[config.mk]
export PLATFORM = asap7
export DESIGN_NAME = bcd_counter_n
export DESIGN_NICKNAME = d
export VERILOG_FILES = /design/src/rtl/bcd_counter_n.sv
export SDC_FILE = /design/constraint.sdc
export NUM_CORES = 1
export LEC_CHECK = 0
export BUFFER_PORTS_ARGS = -buffer_cell BUFx4_ASAP7_75t_R
export CAP_MARGIN = 25
export CORE_ASPECT_RATIO = 1.75
export CORE_MARGIN = 0.5
export CORE_UTILIZATION = 61
export CORNER = WC
export DETAILED_ROUTE_END_ITERATION = 8
export PLACE_DENSITY = 0.87
export RECOVER_POWER = 25
export SLEW_MARGIN = 0
export SYNTH_ARGS = -nofsm -noshare
export SYNTH_HDL_FRONTEND = slang
export SYNTH_SLANG_ARGS = --single-unit
[constraint.sdc]
# times in ps, capacitances in fF
create_clock -name clk -period 590 [get_ports clk]
set_input_delay 59 -clock clk [delete_from_list [all_inputs] [get_ports clk]]
set_output_delay 59 -clock clk [all_outputs]
set_load 2 [all_outputs]
[src/rtl/bcd_counter_n.sv]
// Multi-digit synchronous BCD up/down counter with parallel load, a
// combinational terminal count for cascading, and one-cycle pulses for
// limit events (ovf) and rejected loads (load_err). All digits share one
// clock edge; carries and borrows are resolved combinationally.
module bcd_counter_n #(
    parameter int DIGITS = 4,
    parameter bit WRAP   = 1'b1
) (
    input  logic                  clk,
    input  logic                  reset,
    input  logic                  en,
    input  logic                  up_dn,
    input  logic                  load,
    input  logic [4*DIGITS-1:0]   load_val,
    output logic [4*DIGITS-1:0]   count,
    output logic                  tc,
    output logic                  ovf,
    output logic                  load_err
);

    localparam int W = 4 * DIGITS;
    localparam logic [W-1:0] CNT_MAX = {DIGITS{4'h9}};
    localparam logic [W-1:0] CNT_MIN = '0;

    logic [W-1:0] count_q, count_d;
    logic         ovf_q, ovf_d;
    logic         load_err_q, load_err_d;
    logic         load_ok;
    logic         at_limit;

    // True when every nibble of v is a legal decimal digit.
    function automatic logic all_bcd(input logic [W-1:0] v);
        logic ok;
        ok = 1'b1;
        for (int i = 0; i < DIGITS; i++) begin
            if (v[4*i +: 4] > 4'd9) ok = 1'b0;
        end
        return ok;
    endfunction

    // Decimal increment: a digit steps only while every lower digit is 9.
    function automatic logic [W-1:0] bcd_inc(input logic [W-1:0] v);
        logic [W-1:0] r;
        logic         carry;
        r     = v;
        carry = 1'b1;
        for (int i = 0; i < DIGITS; i++) begin
            if (carry) begin
                if (v[4*i +: 4] == 4'd9) begin
                    r[4*i +: 4] = 4'd0;
                end else begin
                    r[4*i +: 4] = v[4*i +: 4] + 4'd1;
                    carry       = 1'b0;
                end
            end
        end
        return r;
    endfunction

    // Decimal decrement: a digit steps only while every lower digit is 0.
    function automatic logic [W-1:0] bcd_dec(input logic [W-1:0] v);
        logic [W-1:0] r;
        logic         borrow;
        r      = v;
        borrow = 1'b1;
        for (int i = 0; i < DIGITS; i++) begin
            if (borrow) begin
                if (v[4*i +: 4] == 4'd0) begin
                    r[4*i +: 4] = 4'd9;
                end else begin
                    r[4*i +: 4] = v[4*i +: 4] - 4'd1;
                    borrow      = 1'b0;
                end
            end
        end
        return r;
    endfunction

    // Limit detection and terminal count; tc feeds the next cascaded stage.
    always_comb begin
        load_ok  = all_bcd(load_val);
        at_limit = up_dn ? (count_q == CNT_MAX) : (count_q == CNT_MIN);
        tc       = en & ~load & at_limit;
    end

    // Next-state selection: load beats count; a limit hit raises ovf.
    always_comb begin
        count_d    = count_q;
        ovf_d      = 1'b0;
        load_err_d = 1'b0;
        if (load) begin
            if (load_ok) begin
                count_d = load_val;
            end else begin
                load_err_d = 1'b1;
            end
        end else if (en) begin
            if (at_limit) begin
                ovf_d = 1'b1;
                if (WRAP) begin
                    count_d = up_dn ? CNT_MIN : CNT_MAX;
                end
            end else begin
                count_d = up_dn ? bcd_inc(count_q) : bcd_dec(count_q);
            end
        end
    end

    // State register with synchronous reset taking priority over everything.
    always_ff @(posedge clk) begin
        if (reset) begin
            count_q    <= '0;
            ovf_q      <= 1'b0;
            load_err_q <= 1'b0;
        end else begin
            count_q    <= count_d;
            ovf_q      <= ovf_d;
            load_err_q <= load_err_d;
        end
    end

    assign count    = count_q;
    assign ovf      = ovf_q;
    assign load_err = load_err_q;

endmodule
# After elaboration in Yosys (flattened, before gate mapping)
# Cells that the tools add are included.
[totals] reg_bits=18 inputBits=21 output_inout_bits=19 word_cells=101
[classes] addsub=8 magnitude_cmp=4 eq_ne=9 mux=55 bitwise_logic=4 n_reduce_logical=15
[op_table] operator="16-bit two-way mux" count=6
[op_table] operator="4-bit two-way mux" count=14
[op_table] operator="1-bit two-way mux" count=35
[op_table] operator="4-bit by 1-bit adder with 4-bit output, second input constant" count=4
[op_table] operator="16-bit == test, second input constant" count=1
[op_table] operator="4-bit == test, second input constant" count=4
[op_table] operator="4-bit greater-than comparator, second input constant" count=4
[op_table] operator="16-bit logical NOT" count=1
[op_table] operator="4-bit logical NOT" count=4
[op_table] operator="4-bit by 1-bit subtractor with 4-bit output, second input constant" count=4
[op_table] operator="4-bit by 1-bit != test with 1-bit output, second input constant" count=3
[op_table] operator="4-bit AND reduction" count=3
[op_table] operator="4-bit nonzero test" count=3
[op_table] operator="3-bit OR reduction" count=1
[op_table] operator="1-bit AND" count=2
[op_table] operator="2-bit by 1-bit != test with 1-bit output, second input constant" count=1
[op_table] operator="1-bit inverter" count=2
[op_table] operator="2-bit AND reduction" count=1
[op_table] operator="2-bit nonzero test" count=1
[op_table] operator="2-bit OR reduction" count=1

# Depth between registers and ports, before layout
# Gate-level depths: netlist of run 1.
[depth] ltp_word=18 mapped_depth=7 mapped_depth_nobuf=5

# Least setup slack after synthesis of run 1
# No wires, ideal clock.
[synth_path] kind="flip-flop to flip-flop" start="reg count_q[2], in the netlist count[2]" end="reg count_q[12], in the netlist count[12]" setup_ps=7.9 t_arrival_ps=410.7 slack_ps=171.4 path_stages_with_launch=7 n_path_buf=1 period_less_slack_ps=418.6 cell_sequence="DFFHQNx1 AND4x2 AND4x2 NOR2x2 OR4x1 OA211x2 BUFx6f"
[synth_between] elab_chain_cells=15
[synth_lines] element="from (decl)" line="25" text="logic [W-1:0] count_q, count_d;"
[synth_lines] element="from (signal assigned)" line="116" text="count_q <= count_d;"
[synth_lines] element="4-bit == test / 4-bit logical NOT (equally long branches)" line="49, 68"
[synth_lines] element="1-bit two-way mux, on equally long branches" line="49, 68"
[synth_lines] element="1-bit two-way mux" line="98" text="if (at_limit) begin"
[synth_lines] element="1-bit two-way mux" line="97" text="end else if (en) begin"
[synth_lines] element="1-bit two-way mux" line="91" text="if (load) begin"
[synth_lines] element="1-bit two-way mux, on equally long branches" line="48, 67"
[synth_lines] element="1-bit two-way mux" line="98"
[synth_lines] element="1-bit two-way mux" line="97"
[synth_lines] element="1-bit two-way mux" line="91"
[synth_lines] element="1-bit two-way mux, on equally long branches" line="48, 67"
[synth_lines] element="1-bit two-way mux" line="98"
[synth_lines] element="1-bit two-way mux" line="97"
[synth_lines] element="1-bit two-way mux" line="91"
[synth_lines] element="4-bit by 1-bit != test with 1-bit output (no line) / 4-bit nonzero test (equally long branches)"
[synth_lines] element="4-bit AND reduction (no line)"
# Several ways; a longest one is shown, not always the timed one. The select of a mux whose other input is x is not followed.
# A chain may end at the register's enable or synchronous reset.

# Worst setup path after layout of run 1
[layout_path] start="reg count_q[0], in the netlist count[0]" end="out tc"
[layout_between] elab_chain_cells=3
[layout_lines] element="16-bit == test / 16-bit logical NOT (equally long branches)" line="82" text="at_limit = up_dn ? (count_q == CNT_MAX) : (count_q == CNT_MIN);"
[layout_lines] element="1-bit two-way mux *" line="82"
[layout_lines] element="1-bit AND *" line="83" text="tc = en & ~load & at_limit;"
[layout_lines] element="to (decl)" line="16" text="output logic tc,"
# Every way passes the cells marked *; elsewhere a longest branch is shown, timed or not.

==> parameters.txt, run 1 <==
Parameter                              Value

STA
  Final-report setup violation count    0
  Setup repair after global routing missed its margin    false
  Final hold violations    0
  Relative max-transition margin    49.11%
  Pin slew with the least headroom to its limit    around 160 ps
  Worst-case setup margin in the final layout    just over 40 ps
  Sum of negative setup slack    0 ps
  Final period util    just over 90%
  Max-slew violations    0
  Final clock skew    6.392 ps
  Maximum frequency from static timing analysis    roughly 1.8 GHz
  Min cycle time layout    549.7 ps

Job
  Max Cap Viol    0

GRT
  Largest net degree at the start of global routing    24
  First-pass GRT wire length    between 900 and 1000 um
  Vias in the first global route    roughly 2200
  GRT Overall Usage    12.31%
  Overall overflow remaining after global route    0

Die
  Boundary Pins    40
  Area of the die    roughly 60 um2
  Number of cell rows    33
  Horizontal die dimension    slightly above 6 um
  Core Area    around 45 um2
  Chip Height    9.978 um
  Initial core utilization    62.12%

Drt
  Routed wire length on M3    between 300 and 400 um
  Wire length on M4    40 um
  Post-route M2 wirelength    about 190 um
  Number of nets with antenna violations after routing    0
  WL per Instance    1.788 um
  Number of DRC violations after detailed routing    0
  Routed vias    around 2300
  DRT Wirelength    around 600 um
  Drt initial violations    approximately 120
  Top Metal Used    M5
  Via-to-Cell Ratio    around 7.1
  Number of iterations in the first detailed-routing pass    4

Clocking
  CTS Buf Count    3
  Clock-pin slew reported for the worst setup and hold paths after clock tree synthesis    around 55 ps
  Root Driver    BUFx2_ASAP7_75t_R
  Number of setup buffers added after CTS    0
  CTS tree    built
  Number of buffers added to fix hold violations after cts    0
  CTS Buffer Depth    2
  Clock sink count    18
  Number of levels the H-tree was split into    1
  PostCTS Resize Cnt    0
  Clock insertion delay at the later pin of the skew report    70 ps

Setup path
  Worst endpoint required time    around 530 ps
  Type of element launching the critical path    register
  Data arrival time at the worst-slack endpoint    between 400 and 500 ps
  Length in cells of the worst reg-to-reg path    5
  Critical-path maximum fanout    11
  CP Class    reg2out
  Worst Setup End Kind    output port

Logic synthesis
  Synthesized cell area    approximately 28 um2
  Fraction of the yosys area taken by sequential cells    roughly a fifth
  Number of different library cells in the post-synthesis netlist    35
  Primary flip-flop cell chosen by synthesis mapping    DFFHQNx1_ASAP7_75t_R
  Syn Nets    265
  Seq cells post-synth    18
  Number of warning messages in the yosys log    1
  Avg Synthesized Cell Area    around 0.12 um2
  Post-Syn Instances    roughly 240
  Share of synthesized flip-flops with an asynchronous set or reset    0%

Layout
  Final core utilization    a little under three quarters
  Register Area    5.249 um2
  Layout-stage area growth over the synthesis result    14.53%
  # diodes    0
  Final Net Count    286
  Layout cell share with drive strength beyond 1    43.94%
  Filler instances    roughly 270
  Multi-input gate area    ~20 um2

Power and ir drop
  Peak supply drop    1315 uV
  Portion of total power attributed to sequential cells    between 30% and 40%
  Portion of total power attributed to the clock network    between 10% and 20%
  Power per standard cell area    between 2000 and 3000 nW/um2
  Proportion of power drawn by combinational gates    between 40% and 50%
  Switching power of the nets    33.19 uW
  Leakage power    0.4141 uW
  Internal power consumption    around 60 uW
  Switching portion of total power    a little over a third

Placement
  Detailed-placement wirelength estimate    approximately 460 um
  Total of buffers placed on input and output ports    39
  Post-placement setup slack    around 130 ps
  RePlAce Congestion    around 0.53

Status
  Outcome    complete, no violations

Hold path
  Worst hold path stage count    2
  Worst min-delay path class    in2reg
==> worst paths after layout <==
check / slack, ps / end / start
worst max-delay path: 40 / tc / count[0]
worst min-delay path: 35 / count[10] / reset
worst max register to register: 131 / count[12] / count[0]
worst min register to register: 129 / count[8] / count[8]
==> per-layer routing <==
metal  track usage (%)  vias up
M4               1.453       31
M3               29.51      137
M6                   0        0
M5               3.294        0
M1                   -      914
M7                   0        -
M2               23.92     1256
==> cell usage after synthesis, types with 6 or more instances <==
cell type / n / share of area [%]
OAI21x1_ASAP7_75t_R: 6 / 2.5
OR3x1_ASAP7_75t_R: 8 / 2.5
AOI21x1_ASAP7_75t_R: 12 / 5.0
OA211x2_ASAP7_75t_R: 12 / 5.0
OA21x2_ASAP7_75t_R: 22 / 8.0
BUFx2_ASAP7_75t_R: 14 / 3.6
DFFHQNx1_ASAP7_75t_R: 18 / 19
OA31x2_ASAP7_75t_R: 7 / 5.4
AND4x1_ASAP7_75t_R: 8 / 2.9
AND3x1_ASAP7_75t_R: 12 / 3.7
AO21x1_ASAP7_75t_R: 18 / 5.6
NOR2x1_ASAP7_75t_R: 14 / 4.4
AND2x2_ASAP7_75t_R: 13 / 4.0
INVx1_ASAP7_75t_R: 25 / 3.9
==> critical path, cell delays in order (launching register included) <==
cell and delay, ps:
DFFHQNx1_ASAP7_75t_R 144, AND4x2_ASAP7_75t_R 94, AND4x2_ASAP7_75t_R 66, AO33x2_ASAP7_75t_R 50
AND2x2_ASAP7_75t_R 31, BUFx4_ASAP7_75t_R 35
==> power groups by stage <==
stage          Combinational, uW  Sequential [uW]  Clock, uW
2_1_floorplan               36.3             33.8          0
3_5_place_dp                40.4             37.3          0
3_3_place_gp                40.0             37.2          0
5_1_grt                     42.1             36.4       17.0
6_report                    40.6             36.1       16.3
4_1_cts                     40.5             36.0       16.3
==> logic make-up (layout without fill, tap and decap cells) <==
logic type | count (synthesis) | in the layout | share of synthesized area (%)
compound gates | 90 | 90 | 39.18
simple gates | 79 | 79 | 26.67
buf+inv | 51 | 71 | 12.04
flops | 18 | 18 | 18.68
xor+xnor | 6 | 6 | 3.425
==> state kept, by name (all words and copies together), names as in the netlist <==
signal    flops
count        16
ovf           1
load_err      1
==> final cells by class <==
class | count | area share (%)
repair buffers | 40 | 12.42
well taps | 66 | 5.981
flip-flops and latches | 18 | 16.31
multi-input cells | 175 | 60.49
inverters | 27 | 3.761
clock buffers | 4 | 1.042
==> stage by stage <==
stage / instance area, um2 / total power (uW) / hold slack (ps) / instances
after global routing: 32.18 / 95.46 / 33.54 / 330
after floorplan: 28.10 / 70.12 / 77.33 / 244
after global placement: 31.92 / 77.18 / 108.8 / 326
after detailed placement: 31.92 / 77.63 / 109.8 / 326
after CTS: 32.25 / 92.81 / 22.65 / 330
final: 32.18 / 92.97 / 35.17 / 330
==> layout by cell type (no fill, tap or decap) <==
| cell | synthesis | final |
|---|---|---|
| BUFx4f_ASAP7_75t_R | 1 | 1 |
| AND4x1_ASAP7_75t_R | 8 | 8 |
| AND5x1_ASAP7_75t_R | 3 | 3 |
| AO33x2_ASAP7_75t_R | 1 | 1 |
| BUFx2_ASAP7_75t_R | 14 | 6 |
| OAI21x1_ASAP7_75t_R | 6 | 6 |
| AO31x2_ASAP7_75t_R | 2 | 2 |
| OA31x2_ASAP7_75t_R | 7 | 7 |
| NOR2x1_ASAP7_75t_R | 14 | 14 |
| AOI22x1_ASAP7_75t_R | 1 | 1 |
| XNOR2x2_ASAP7_75t_R | 3 | 3 |
| NAND2x1_ASAP7_75t_R | 5 | 5 |
| AND3x1_ASAP7_75t_R | 12 | 12 |
| BUFx4_ASAP7_75t_R | 0 | 37 |
| OA211x2_ASAP7_75t_R | 12 | 12 |
| AOI211x1_ASAP7_75t_R | 4 | 4 |
| INVx1_ASAP7_75t_R | 25 | 26 |
| AO32x1_ASAP7_75t_R | 1 | 1 |
| AO221x1_ASAP7_75t_R | 4 | 4 |
| OR4x1_ASAP7_75t_R | 4 | 4 |
| XOR2x2_ASAP7_75t_R | 3 | 3 |
| NOR2x2_ASAP7_75t_R | 1 | 1 |
| DFFHQNx1_ASAP7_75t_R | 18 | 18 |
| AOI21x1_ASAP7_75t_R | 12 | 12 |
| OR3x1_ASAP7_75t_R | 8 | 8 |
| OR5x1_ASAP7_75t_R | 2 | 2 |
| OR2x2_ASAP7_75t_R | 5 | 5 |
| AO21x1_ASAP7_75t_R | 18 | 18 |
| AND2x2_ASAP7_75t_R | 13 | 13 |
| OA21x2_ASAP7_75t_R | 22 | 22 |
| NOR3x1_ASAP7_75t_R | 2 | 2 |
| AND4x2_ASAP7_75t_R | 2 | 2 |
| INVx3_ASAP7_75t_R | 1 | 1 |
(Power assumes the default switching activity.)
==> run 2: changes to the inputs <==
--- a/config.mk
+++ b/config.mk
@@ -8,11 +8,10 @@
 export BUFFER_PORTS_ARGS = -buffer_cell BUFx4_ASAP7_75t_R
 export CAP_MARGIN = 25
 export CORE_ASPECT_RATIO = 1.75
-export CORE_MARGIN = 0.5
-export CORE_UTILIZATION = 61
+export CORE_UTILIZATION = 45
 export CORNER = WC
 export DETAILED_ROUTE_END_ITERATION = 8
-export PLACE_DENSITY = 0.87
+export PLACE_DENSITY = 0.68
 export RECOVER_POWER = 25
 export SLEW_MARGIN = 0
 export SYNTH_ARGS = -nofsm -noshare
==> run 2 against run 1 <==
  * Clock skew grew 0.72 ps
  * Maximum frequency up 0.25%
  * Combinational power is essentially flat
  * Non-clock buffer count unchanged
  * Via count fell by 2.5%
  * Largest power group unchanged
  * Highest routed layer unchanged
==> parameters.txt, run 2 (synthesis results as in run 1) <==
Parameter                              Value

STA
  Max-slew violations    0 (unchanged)
  Final clock skew    7.117 ps (was 6.392 ps)
  Final period util    92.94% (was 93.17%)
  Pin slew with the least headroom to its limit    164.4 ps (was 162.9 ps)
  Final-report setup violation count    0 (unchanged)
  Final hold violations    0 (unchanged)
  Relative max-transition margin    48.62% (was 49.11%)
  Sum of negative setup slack    0 ps (unchanged)
  Setup repair after global routing missed its margin    false (unchanged)
  Maximum frequency from static timing analysis    1.824 GHz (was 1.819 GHz)
  Min cycle time layout    548.4 ps (was 549.7 ps)

Drt
  Drt initial violations    27 (was 123)
  DRT Wirelength    623 um (was 590 um)
  Number of iterations in the first detailed-routing pass    4 (unchanged)
  Number of DRC violations after detailed routing    0 (unchanged)
  Number of nets with antenna violations after routing    0 (unchanged)
  WL per Instance    1.832 um (was 1.788 um)
  Routed vias    2279 (was 2338)
  Via-to-Cell Ratio    6.703 (was 7.085)
  Top Metal Used    M5 (unchanged)
  Wire length on M4    41 um (was 40 um)
  Routed wire length on M3    347 um (was 339 um)
  Post-route M2 wirelength    199 um (was 190 um)

Layout
  Layout-stage area growth over the synthesis result    15.57% (was 14.53%)
  Flip-flop count of the largest register, all copies and words added    16 (unchanged)
  Final Net Count    286 (unchanged)
  Final core utilization    53.28% (was 71.15%)
  Most frequent standard cell in the layout excluding fill and tap cells    BUFx4_ASAP7_75t_R (unchanged)
  Filler instances    350 (was 265)
  # diodes    0 (unchanged)
  Layout cell share with drive strength beyond 1    43.94% (unchanged)
  Top library cells by usage in the layout, fill and taps aside    37 x BUFx4_ASAP7_75t_R, 26 x INVx1_ASAP7_75t_R, 22 x OA21x2_ASAP7_75t_R (unchanged)

Clocking
  Root Driver    BUFx2_ASAP7_75t_R (unchanged)
  Clock-pin slew reported for the worst setup and hold paths after clock tree synthesis    57 ps (was 55 ps)
  Number of levels the H-tree was split into    1 (unchanged)
  Number of buffers added to fix hold violations after cts    0 (unchanged)
  Clock sink count    18 (unchanged)
  Number of setup buffers added after CTS    0 (unchanged)
  Clock insertion delay at the later pin of the skew report    72 ps (was 70 ps)
  CTS Buffer Depth    2 (unchanged)
  CTS Buf Count    3 (unchanged)
  PostCTS Resize Cnt    0 (unchanged)
  CTS tree    built (unchanged)

Setup path
  Worst endpoint required time    531 ps (about the same)
  Family of cells with the greatest summed delay on the critical path    simple AND/OR/NAND/NOR gates (unchanged)
  Data arrival time at the worst-slack endpoint    489 ps (was 491 ps)
  CP max-delay cell    DFFHQNx1_ASAP7_75t_R (unchanged)
  Cells traversed along the worst timing path    AND4x2 -> AND4x2 -> AO33x2 -> AND2x2 -> BUFx4 (unchanged)
  Worst Setup End Kind    output port (unchanged)
  Critical Path Most Common Cell    AND4x2_ASAP7_75t_R (unchanged)
  Critical-path maximum fanout    11 (unchanged)
  Number of buffers and inverters on the critical path    1 (unchanged)
  Largest stage delay, worst path    142 ps (was 144 ps)
  CP Class    reg2out (unchanged)
  Type of element launching the critical path    register (unchanged)

Placement
  Detailed-placement wirelength estimate    495.6 um (was 459.1 um)
  Total of buffers placed on input and output ports    39 (unchanged)
  RePlAce Congestion    0.5064 (was 0.5264)

Die
  Initial core utilization    46.10% (was 62.12%)
  Chip Height    12.45 um (was 9.978 um)
  Boundary Pins    40 (unchanged)
  Area of the die    99.29 um2 (was 61.17 um2)
  Core Area    60.94 um2 (was 45.23 um2)
  Number of cell rows    38 (was 33)
  Horizontal die dimension    7.973 um (was 6.130 um)

Power and ir drop
  Peak supply drop    584.6 uV (was 1315 uV)
  Leakage power    0.4141 uW (unchanged)
  Power per standard cell area    2863 nW/um2 (was 2889 nW/um2)

GRT
  Largest net degree at the start of global routing    24 (unchanged)
  First-pass GRT wire length    991 um (was 952 um)
  Overall overflow remaining after global route    0 (unchanged)
  GRT Overall Usage    8.034% (was 12.31%)
  Vias in the first global route    2207 (was 2224)

Job
  Max Cap Viol    0 (unchanged)

Status
  Outcome    complete, no violations (unchanged)

Hold path
  Worst min-delay path class    in2reg (unchanged)
[run 2: routing by layer]
| metal | global-route usage (%) | up-vias |
|---|---|---|
| M3 | 18.90 | 109 |
| M6 | 0 | 0 |
| M7 | 0 | - |
| M1 | - | 914 |
| M5 | 3.287 | 0 |
| M4 | 1.803 | 27 |
| M2 | 14.52 | 1229 |
[run 2: worst paths after layout]
path                 start        end  slack, ps  cells past startpoint
setup / recovery  count[0]         tc         42                      5
hold / removal       reset   count[1]         34                      2
setup reg to reg  count[5]  count[10]        134                      5
hold reg to reg   count[8]   count[8]        129                      1
[run 2: final cells by class]
type                    instances  area, um2  area share (%)
flip-flops and latches         18      5.249           16.17
repair buffers                 40      3.995           12.30
multi-input cells             175      19.46           59.95
inverters                      27      1.210           3.727
well taps                      76      2.216           6.825
clock buffers                   4     0.3353           1.033
[run 2: per-stage QoR]
| step | setup WS [ps] | power (uW) | std cells | hold slack [ps] | cell area, um2 |
|---|---|---|---|---|---|
| finish | 41.65 | 92.98 | 340 | 33.72 | 32.47 |
| global route | 23.53 | 95.86 | 340 | 37.00 | 32.47 |
| CTS | 41.39 | 93.09 | 340 | 24.87 | 32.54 |
| detailed placement | 128.7 | 77.84 | 336 | 110.7 | 32.21 |
| global placement | 134.4 | 77.70 | 336 | 110.2 | 32.21 |
| floorplan | 171.4 | 70.12 | 244 | 77.33 | 28.10 |
[run 2: report_power, final]
group,switching (uW),internal [uW]
registers,4.71,31.3
clock network,10.0,6.50
logic,18.4,21.6
total,33.2,59.4
==> run 3: changes to the inputs <==
--- a/config.mk
+++ b/config.mk
@@ -7,11 +7,13 @@
 export LEC_CHECK = 0
 export BUFFER_PORTS_ARGS = -buffer_cell BUFx4_ASAP7_75t_R
 export CAP_MARGIN = 25
+export CELL_PAD_IN_SITES_DETAIL_PLACEMENT = 1
+export CELL_PAD_IN_SITES_GLOBAL_PLACEMENT = 1
 export CORE_ASPECT_RATIO = 1.75
 export CORE_UTILIZATION = 45
 export CORNER = WC
 export DETAILED_ROUTE_END_ITERATION = 8
-export PLACE_DENSITY = 0.68
+export PLACE_DENSITY = 0.84
 export RECOVER_POWER = 25
 export SLEW_MARGIN = 0
 export SYNTH_ARGS = -nofsm -noshare
==> run 3 against run 2 <==
  * Flip-flop and latch count did not move
  * Maximum frequency fell by 0.57%
  * Sequential power barely moved
  * Combinational power rose by 1%
  * Register-to-register slack barely moved
  * Critical path type unchanged
  * Cell count fell by 0.59%
  * Total power fell by 2.8%
  * Largest cell class unchanged
==> parameters.txt, run 3 (synthesis results as in run 1) <==
Parameter                              Value

Status
  Outcome    complete, no violations (unchanged)

Drt
  Drt initial violations    52 (was 27)
  Via-to-Cell Ratio    6.840 (was 6.703)
  Number of nets with antenna violations after routing    0 (unchanged)
  Routed vias    2312 (was 2279)
  DRT Wirelength    666 um (was 623 um)
  WL per Instance    1.970 um (was 1.832 um)
  Number of DRC violations after detailed routing    0 (unchanged)
  Number of iterations in the first detailed-routing pass    2 (was 4)

Power and ir drop
  Portion of total power attributed to sequential cells    39.9% (was 38.8%)
  Internal power consumption    57.01 uW (was 59.37 uW)
  Power per standard cell area    2796 nW/um2 (was 2863 nW/um2)
  Switching portion of total power    36.44% (was 35.70%)
  Peak supply drop    631.4 uV (was 584.6 uV)
  Leakage power    0.4120 uW (was 0.4141 uW)
  Portion of total power attributed to the clock network    15.0% (was 17.8%)
  Proportion of power drawn by combinational gates    45.1% (was 43.4%)
  Switching power of the nets    32.92 uW (was 33.19 uW)

Setup path
  Data arrival time at the worst-slack endpoint    492 ps (was 489 ps)
  Critical Path Most Common Cell    AND4x2_ASAP7_75t_R (unchanged)
  Family of cells with the greatest summed delay on the critical path    simple AND/OR/NAND/NOR gates (unchanged)
  CP max-delay cell    DFFHQNx1_ASAP7_75t_R (unchanged)
  Type of element launching the critical path    register (unchanged)
  Worst endpoint required time    531 ps (about the same)
  R2r setup slk    134 ps (about the same)
  CP Class    reg2out (unchanged)
  Worst Setup End Kind    output port (unchanged)
  Largest stage delay, worst path    142 ps (about the same)
  Number of buffers and inverters on the critical path    1 (unchanged)
  Critical-path maximum fanout    11 (unchanged)
  Cells traversed along the worst timing path    AND4x2 -> AND4x2 -> AO33x2 -> AND2x2 -> BUFx4 (unchanged)

Layout
  Filler instances    479 (was 350)
  Layout-stage area growth over the synthesis result    15.00% (was 15.57%)
  Most frequent standard cell in the layout excluding fill and tap cells    BUFx4_ASAP7_75t_R (unchanged)
  Final Net Count    285 (was 286)
  Post-route cell area    32.31 um2 (was 32.47 um2)
  Top library cells by usage in the layout, fill and taps aside    38 x BUFx4_ASAP7_75t_R, 26 x INVx1_ASAP7_75t_R, 22 x OA21x2_ASAP7_75t_R (was 37 x BUFx4_ASAP7_75t_R, 26 x INVx1_ASAP7_75t_R, 22 x OA21x2_ASAP7_75t_R)
  Flip-flop count of the largest register, all copies and words added    16 (unchanged)
  # diodes    0 (unchanged)
  Non-filler instance count after layout    338 (was 340)
  Layout cell share with drive strength beyond 1    43.51% (was 43.94%)

GRT
  Overall overflow remaining after global route    0 (unchanged)
  GRT Overall Usage    8.866% (was 8.034%)
  Vias in the first global route    2341 (was 2207)
  Largest net degree at the start of global routing    24 (unchanged)
  First-pass GRT wire length    1093 um (was 991 um)

Clocking
  CTS Buf Count    3 (unchanged)
  Number of setup buffers added after CTS    0 (unchanged)
  Root Driver    BUFx2_ASAP7_75t_R (unchanged)
  Clock insertion delay at the later pin of the skew report    69 ps (was 72 ps)
  Clock sink count    18 (unchanged)
  CTS tree    built (unchanged)
  Number of levels the H-tree was split into    1 (unchanged)
  PostCTS Resize Cnt    0 (unchanged)
  Number of buffers added to fix hold violations after cts    0 (unchanged)
  Clock-pin slew reported for the worst setup and hold paths after clock tree synthesis    52 ps (was 57 ps)
  CTS Buffer Depth    2 (unchanged)

STA
  Setup repair after global routing missed its margin    false (unchanged)
  Final-report setup violation count    0 (unchanged)
  Sum of negative setup slack    0 ps (unchanged)
  Final hold violations    0 (unchanged)
  Relative max-transition margin    47.69% (was 48.62%)
  Pin slew with the least headroom to its limit    167.4 ps (was 164.4 ps)
  Worst slack on hold paths    40.45 ps (was 33.72 ps)
  Final clock skew    5.420 ps (was 7.117 ps)
  Maximum frequency from static timing analysis    1.813 GHz (was 1.824 GHz)
  Max-slew violations    0 (unchanged)
  Final period util    93.47% (was 92.94%)
  Min cycle time layout    551.5 ps (was 548.4 ps)

Die
  Boundary Pins    40 (unchanged)
  Number of cell rows    38 (unchanged)
  Initial core utilization    46.10% (unchanged)
  Chip Height    12.45 um (unchanged)
  Core Area    60.94 um2 (unchanged)
  Horizontal die dimension    7.973 um (unchanged)
  Area of the die    99.29 um2 (unchanged)

Placement
  Detailed-placement wirelength estimate    526.2 um (was 495.6 um)
  Total of buffers placed on input and output ports    39 (unchanged)
  Placed Instance Area    32.13 um2 (was 32.21 um2)
  RePlAce Congestion    0.5137 (was 0.5064)
  Placed Cells    335 (was 336)

Hold path
  Worst min-delay path class    in2reg (unchanged)

Job
  Max Cap Viol    0 (unchanged)
run 3: final timing paths:
kind                              startpoint  depth (start not counted)   endpoint
worst max-delay path                count[0]                          5         tc
worst min-delay path            load_val[13]                          3  count[13]
worst max register to register      count[5]                          5  count[10]
worst min register to register      count[8]                          1   count[8]
run 3: area by class of cell:
cell class	count	area, um2	share of cell area, %
Clock buffer	3	0.2187	0.6769
Inverter	27	1.210	3.745
Multi-Input combinational cell	175	19.46	60.24
Sequential cell	18	5.249	16.25
Tap cell	76	2.216	6.859
Timing Repair Buffer	39	3.951	12.23
run 3: power groups by stage:
stage                     Sequential, uW  Combinational (uW)  Clock, uW
after global routing                36.5                42.7       14.2
after floorplan                     33.8                36.3          0
final                               36.0                40.8       13.5
after detailed placement            37.3                40.8          0
after global placement              37.3                40.4          0
after CTS                           36.1                40.9       13.6
run 3: tightest hold or removal path: stages:
cell	delay [ps]
BUFx4_ASAP7_75t_R	37
AOI22x1_ASAP7_75t_R	17
AOI211x1_ASAP7_75t_R	24
run 3: routing by layer:
| layer | wire [um] | global-route usage [%] | part of all wire [%] | vias to the layer above |
|---|---|---|---|---|
| M7 | 0 | 0 | 0 | - |
| M6 | 0 | 0 | 0 | 0 |
| M5 | 28 | 2.984 | 4.2 | 0 |
| M4 | 40 | 1.715 | 6.0 | 30 |
| M3 | 392 | 21.90 | 59 | 114 |
| M2 | 205 | 15.57 | 31 | 1257 |
| M1 | - | - | - | 911 |
run 3: metrics by stage:
step / setup WS [ps] / utilization [%] / total power [uW]
after floorplan: 171.4 / - / 70.12
final: 38.53 / 53.01 / 90.34
after global routing: 21.70 / 53.01 / 93.36
after global placement: 115.2 / 52.73 / 77.73
after CTS: 36.18 / 53.09 / 90.54
after detailed placement: 109.3 / 52.73 / 78.10
